**src/rtl/mips_multicycle_controller.sv**
```systemverilog
// mips_multicycle_controller: Moore FSM driving the multi-cycle MIPS datapath controls from state, opcode and func.
// Define MIPS_MC_MEMWAIT_EN to stall FETCH/MEMRD/MEMWR on mem_ready, with an optional WAIT_LIMIT timeout to HALT.
module mips_multicycle_controller #(
    parameter bit ILLEGAL_HALT = 1'b1,
    parameter int WAIT_LIMIT   = 0
) (
    input  logic       clk,
    input  logic       PCinit,
    input  logic [5:0] opcode,
    input  logic [5:0] func,
    input  logic       zero,
`ifdef MIPS_MC_MEMWAIT_EN
    input  logic       mem_ready,
`endif
    output logic       PCWrite,
    output logic       PCWriteCond,
    output logic       IorD,
    output logic       MemRead,
    output logic       MemWrite,
    output logic       IRWrite,
    output logic       RegDst,
    output logic       MemtoReg,
    output logic       RegWrite,
    output logic       WrSel,
    output logic       WdSel,
    output logic       ALUSrcA,
    output logic [1:0] ALUSrcB,
    output logic [1:0] PCSource,
    output logic [2:0] ALUoperation,
    output logic [3:0] state_o,
    output logic       instr_done,
    output logic       illegal_op,
    output logic       halted
);
    typedef enum logic [3:0] {
        FETCH = 4'd0, DECODE, MEMADR, MEMRD, MEMWB, MEMWR, RTEX, RTWB,
        BEQ, IMMEX, IMMWB, JUMP, JAL, JR, HALT, UNUSED
    } state_t;

    typedef struct packed {
        logic [3:0] st;
        logic       pcwrite, pcwritecond, iord, memread, memwrite, irwrite;
        logic       regdst, memtoreg, regwrite, wrsel, wdsel, alusrca;
        logic [1:0] alusrcb, pcsource;
        logic [2:0] aluop;
        logic       done, ill, halted;
    } ctl_t;

    state_t state, state_next, target;
    ctl_t   c;
    logic   mem_ok, timeout, illegal;
    logic   unused_zero;

    // zero is consumed by the datapath's PCWriteCond gate, not here
    assign unused_zero = zero;

`ifdef MIPS_MC_MEMWAIT_EN
    logic [15:0] wait_cnt;
    logic        waiting;
    assign mem_ok  = mem_ready;
    assign waiting = (state == FETCH || state == MEMRD || state == MEMWR) && !mem_ready;
    assign timeout = (WAIT_LIMIT > 0) && waiting && wait_cnt == 16'(WAIT_LIMIT - 1);
    always_ff @(posedge clk)
        wait_cnt <= (PCinit || !waiting || state_next != state) ? '0 : wait_cnt + 16'd1;
`else
    localparam int unused_wait_limit = WAIT_LIMIT;
    assign mem_ok  = 1'b1;
    assign timeout = 1'b0;
`endif

    always_ff @(posedge clk)
        state <= PCinit ? FETCH : state_next;

    always_comb begin
        illegal = 1'b0;
        target  = FETCH;
        case (opcode)
            6'b100011, 6'b101011: target = MEMADR;
            6'b000000:
                case (func)
                    6'b100000, 6'b100010, 6'b100100, 6'b100101, 6'b101010: target = RTEX;
                    6'b001000: target = JR;
                    default:   illegal = 1'b1;
                endcase
            6'b000100:            target = BEQ;
            6'b001000, 6'b001010: target = IMMEX;
            6'b000010:            target = JUMP;
            6'b000011:            target = JAL;
            default:              illegal = 1'b1;
        endcase
        if (illegal) target = ILLEGAL_HALT ? HALT : FETCH;
        state_next = FETCH;
        case (state)
            FETCH:  state_next = timeout ? HALT : mem_ok ? DECODE : FETCH;
            DECODE: state_next = target;
            MEMADR: state_next = (opcode == 6'b100011) ? MEMRD : MEMWR;
            MEMRD:  state_next = timeout ? HALT : mem_ok ? MEMWB : MEMRD;
            MEMWR:  state_next = timeout ? HALT : mem_ok ? FETCH : MEMWR;
            RTEX:   state_next = RTWB;
            IMMEX:  state_next = IMMWB;
            HALT:   state_next = HALT;
            default: state_next = FETCH;
        endcase
    end

    always_comb begin
        c    = '0;
        c.st = state;
        case (state)
            FETCH: begin
                c.memread = 1'b1;
                c.irwrite = mem_ok;
                c.pcwrite = mem_ok;
                c.alusrcb = 2'b01;
                c.aluop   = 3'b010;
            end
            DECODE: begin
                c.alusrcb = 2'b11;
                c.aluop   = 3'b010;
                c.ill     = illegal;
            end
            MEMADR: begin
                c.alusrca = 1'b1;
                c.alusrcb = 2'b10;
                c.aluop   = 3'b010;
            end
            MEMRD: begin
                c.iord    = 1'b1;
                c.memread = 1'b1;
            end
            MEMWB: begin
                c.memtoreg = 1'b1;
                c.regwrite = 1'b1;
                c.done     = 1'b1;
            end
            MEMWR: begin
                c.iord     = 1'b1;
                c.memwrite = 1'b1;
                c.done     = mem_ok;
            end
            RTEX: begin
                c.alusrca = 1'b1;
                c.aluop   = (func == 6'b100010) ? 3'b110 : (func == 6'b100100) ? 3'b000 :
                            (func == 6'b100101) ? 3'b001 : (func == 6'b101010) ? 3'b111 : 3'b010;
            end
            RTWB: begin
                c.regdst   = 1'b1;
                c.regwrite = 1'b1;
                c.done     = 1'b1;
            end
            BEQ: begin
                c.alusrca     = 1'b1;
                c.aluop       = 3'b110;
                c.pcwritecond = 1'b1;
                c.pcsource    = 2'b01;
                c.done        = 1'b1;
            end
            IMMEX: begin
                c.alusrca = 1'b1;
                c.alusrcb = 2'b10;
                c.aluop   = (opcode == 6'b001010) ? 3'b111 : 3'b010;
            end
            IMMWB: begin
                c.regwrite = 1'b1;
                c.done     = 1'b1;
            end
            JUMP, JAL: begin
                c.pcwrite  = 1'b1;
                c.pcsource = 2'b10;
                c.done     = 1'b1;
                c.wrsel    = state == JAL;
                c.wdsel    = state == JAL;
                c.regwrite = state == JAL;
            end
            JR: begin
                c.pcwrite  = 1'b1;
                c.pcsource = 2'b11;
                c.done     = 1'b1;
            end
            HALT: c.halted = 1'b1;
            default: c.st = state;
        endcase
    end

    assign {state_o, PCWrite, PCWriteCond, IorD, MemRead, MemWrite, IRWrite, RegDst, MemtoReg,
            RegWrite, WrSel, WdSel, ALUSrcA, ALUSrcB, PCSource, ALUoperation, instr_done,
            illegal_op, halted} = PCinit ? '0 : c;
endmodule

```
**config.mk**
```make
export PLATFORM = ihp-sg13g2
export DESIGN_NAME = mips_multicycle_controller
export DESIGN_NICKNAME = d
export VERILOG_FILES = /design/src/rtl/mips_multicycle_controller.sv
export SDC_FILE = /design/constraint.sdc
export NUM_CORES = 1
export LEC_CHECK = 0
export BUFFER_PORTS_ARGS = -buffer_cell sg13g2_buf_2
export CAP_MARGIN = 10
export CORE_AREA = 25 25 88 91
export CTS_CLUSTER_DIAMETER = 30
export DETAILED_ROUTE_END_ITERATION = 16
export DIE_AREA = 0 0 113 116
export MAX_ROUTING_LAYER = Metal4
export PLACE_DENSITY = 0.63
export SKIP_CTS_REPAIR_TIMING = 1
export SLEW_MARGIN = 0
export SYNTH_ARGS = -nofsm -noshare
export SYNTH_HDL_FRONTEND = slang
export SYNTH_SLANG_ARGS = --single-unit
```
**constraint.sdc**
```tcl
create_clock -name clk -period 1.6 [get_ports clk]
set_input_delay 0.16 -clock clk [delete_from_list [all_inputs] [get_ports clk]]
set_output_delay 0.16 -clock clk [all_outputs]
set_load 0.02 [all_outputs]
```
==> reports/results.tsv <==
stage	metric	value	unit
cells_and_area	Antenna Cells	0	
global_routing	overflow left after global routing	0	
setup_path	CP Buf/Inv Count	2	
route	Residual DRC	0	
setup_path	CP startpoint	state[0]$_SDFF_PP0_	
clock_tree	Clock Path Buffers	2	
place	Post-DP Area	1800	um^2
cells_and_area	nets	199	
floorplan	row cnt	17	
power	Flop pwr share	27.0	%
timing	Setup TNS	0	ns
power	overall power	847	uW
timing	worst rel slew slack	90.3	%
global_routing	gr usage total	6.50	%
synth	Primary FF master, synth	dfrbpq_1	
floorplan	# IOs	41	
clock_tree	cts bufs inserted	3	
synth	Mapped Area	1440	um^2
timing	Fin Hold WS	0.356	ns
setup_path	worst-path cell chain	inv_1, nand2_1, nor3_1, a22oi_1, a21oi_1, buf_2	
clock_tree	clock net sink count	4	
place	port bufs	39	
timing	fmax	729	MHz
floorplan	Initial Utilization	36.0	%
clock_tree	clock latency at the later pin of the worst-skew pair	0.14	ns
timing	Clock Skews	0.00502	ns
cells_and_area	Finished Cell Area	1830	um^2
timing	Setup-failing EPs final	0	
clock_tree	Root Driver	buf_2	
setup_path	Worst path slowest cell	dfrbpq_1	
route	via count	1087	
synth	synthesis-stage register bit count	4	
flow_run	Max-Cap Viols	0	
timing	minimum clock period	1.37	ns
power	combinational power share	65.7	%
power	Sw Pwr	417	uW
clock_tree	TritonCTS clock tree	built	
synth	Cell variety after synth	32	
global_routing	first-pass GRT wire length	7.07	mm
route	1st-iter DRT viols	78	
setup_path	Arr. time, crit path	1.21	ns
clock_tree	Clock transition at path regs	0.03	ns
timing	Final period util	85.7	%
cells_and_area	Biggest register	state	
synth	Post-Syn Instances	136	
timing	final hold viol count	0	
place	GP Congestion	0.665	
hold_path	worst min path class	in -> reg	
hold_path	Hold Path Depth	4	
cells_and_area	final std cells w/o fill	182	
run_status	status	finished clean	
route	Routed WL	4.49	mm
power	Switching Share	49.3	%
synth	sequential area share after synthesis	13.6	%
route	DRT antenna net count	0	
floorplan	Die Span Y	116	um
timing	final worst slack	0.228	ns
timing	RSZ-0062 raised after global routing	no	
power	part of the power in the clock network	7.4	%
timing	Worst-Margin Slew	0.243	ns
place	pre-CTS setup slack	0.385	ns
floorplan	# Taps	0	
setup_path	critical path class	reg -> out	
route	Vias/cell	5.97	
setup_path	r2r worst-path depth	5	
setup_path	maximum fanout along the worst path	7	
cells_and_area	max reg flops	4	
global_routing	vias in the first global route	1092	
power	VDD IR-drop max	0.00561	V
floorplan	overall die area	13100	um^2
synth	area share of the largest cell type after synthesis	13.6	%
place	HPWL after DPL	3.79	mm
cells_and_area	fraction of layout cells with a size suffix above 1	25.8	%
global_routing	initial antenna violation count	0	
power	internal power	430	uW
power	leakage	140	nW
synth	area leader, netlist	dfrbpq_1	
setup_path	CP required	1.44	ns
cells_and_area	top flop regs	state: 4 flops	
route	drt wl/cell	24.7	um
synth	Syn Area/Cell	10.6	um^2
cells_and_area	area grow syn2layout	26.6	%
timing	Slew Viols, Final	0	
setup_path	Worst Setup End Kind	primary output	
global_routing	maximum number of pins on one net before global-route repair	9	
floorplan	core area	4010	um^2
timing	max-fanout violation count	0	
route	DRT Pass-1 Iters	4	
setup_path	Critical Path Max Stage Delay	0.23	ns
synth	yosys warns	1	
setup_path	reg2reg start	state[1]$_SDFF_PP0_	
setup_path	delay-heaviest family, CP	simple AND/OR/NAND/NOR gates	
floorplan	Die Span X	113	um
synth	top post-synthesis cells by area	dfrbpq_1 14%, nor2_1 9.5%, a21oi_1 8.8%, nand2b_1 7.5%, nand2_1 6.5%	
place	Placed Instances	179	
setup_path	Crit path depth	6	
power	power per cell area	463	nW/um^2
cells_and_area	post-layout util	45.6	%
hold_path	worst hold start	opcode[4]	
clock_tree	H-tree depth	1	
setup_path	Startpoint Class	register	
## layout by cell type, fill, tap and decap left out, drive strengths merged
master  netlist  routed
nor3         10      10
nand2b       12      12
nand3         4       4
or2           6       6
or3           3       3
a21oi        14      14
and4          1       1
nand4         3       3
nor4          4       4
tiehi         1       4
a21o          4       4
a22oi         6       6
buf           8      51
inv           5       5
and2          3       3
xor2          1       1
nand3b        3       3
o21ai         3       3
dfrbpq        4       4
nand2        13      13
nor2b         4       4
nor2         20      20
a221oi        3       3
and3          1       1
## synthesized netlist by cell type, drive strengths merged, types with 4 or more instances
| cell | count |
|---|---|
| a22oi | 6 |
| or2 | 6 |
| nand2 | 13 |
| nand3 | 4 |
| nor4 | 4 |
| buf | 8 |
| a21o | 4 |
| a21oi | 14 |
| nor2b | 4 |
| dfrbpq | 4 |
| nand2b | 12 |
| inv | 5 |
| nor2 | 20 |
| nor3 | 10 |
## kinds of logic (layout without fill, tap and decap cells)
logic type      count (synthesis)  count (layout)  share of synthesized area, %
simple gates                   87              87                          54.5
compound gates                 30              30                          21.7
buf+inv                        13              56                          8.67
flops                           4               4                          13.6
other cells                     1               4                         0.503
xor+xnor                        1               1                          1.01
## worst min-delay path, cell delays in order
cell and delay, ns:
buf_2 0.08, nor2_1 0.05, a21oi_1 0.09, a221oi_1 0.08
## area by class of cell
cell class                      instances  area (um^2)
Clock buffer                            3         27.2
Fill cell                             275         2180
Inverter                                5         41.7
Multi-Input combinational cell        118         1120
Sequential cell                         4          196
Tie cell                                4         29.0
Timing Repair Buffer                   48          419
## worst paths after layout
path | slack, ns | to
setup / recovery | 0.23 | ALUoperation[2]
hold / removal | 0.36 | state[3]$_SDFF_PP0_
setup reg to reg | 0.50 | state[2]$_SDFF_PP0_
hold reg to reg | 0.49 | state[3]$_SDFF_PP0_
## power by group through the flow
| stage | Combinational (mW) | Clock (mW) | Sequential, mW |
|---|---|---|---|
| finish | 0.556 | 0.0624 | 0.228 |
| global placement | 0.551 | 0 | 0.229 |
| floorplan | 0.406 | 0 | 0.198 |
| detailed placement | 0.559 | 0 | 0.230 |
| CTS | 0.562 | 0.0636 | 0.228 |
| global route | 0.622 | 0.0716 | 0.233 |
## per-layer routing
layer | wire, um | share of wire (%) | track usage (%) | up-vias
Metal5 | 0 | 0 | - | -
Metal3 | 1840 | 41 | 6.58 | 24
Metal2 | 2560 | 57 | 12.9 | 492
Metal4 | 87 | 1.9 | 0 | 0
Metal1 | - | - | - | 571
No activity file was read; power rests on OpenSTA's default activity.
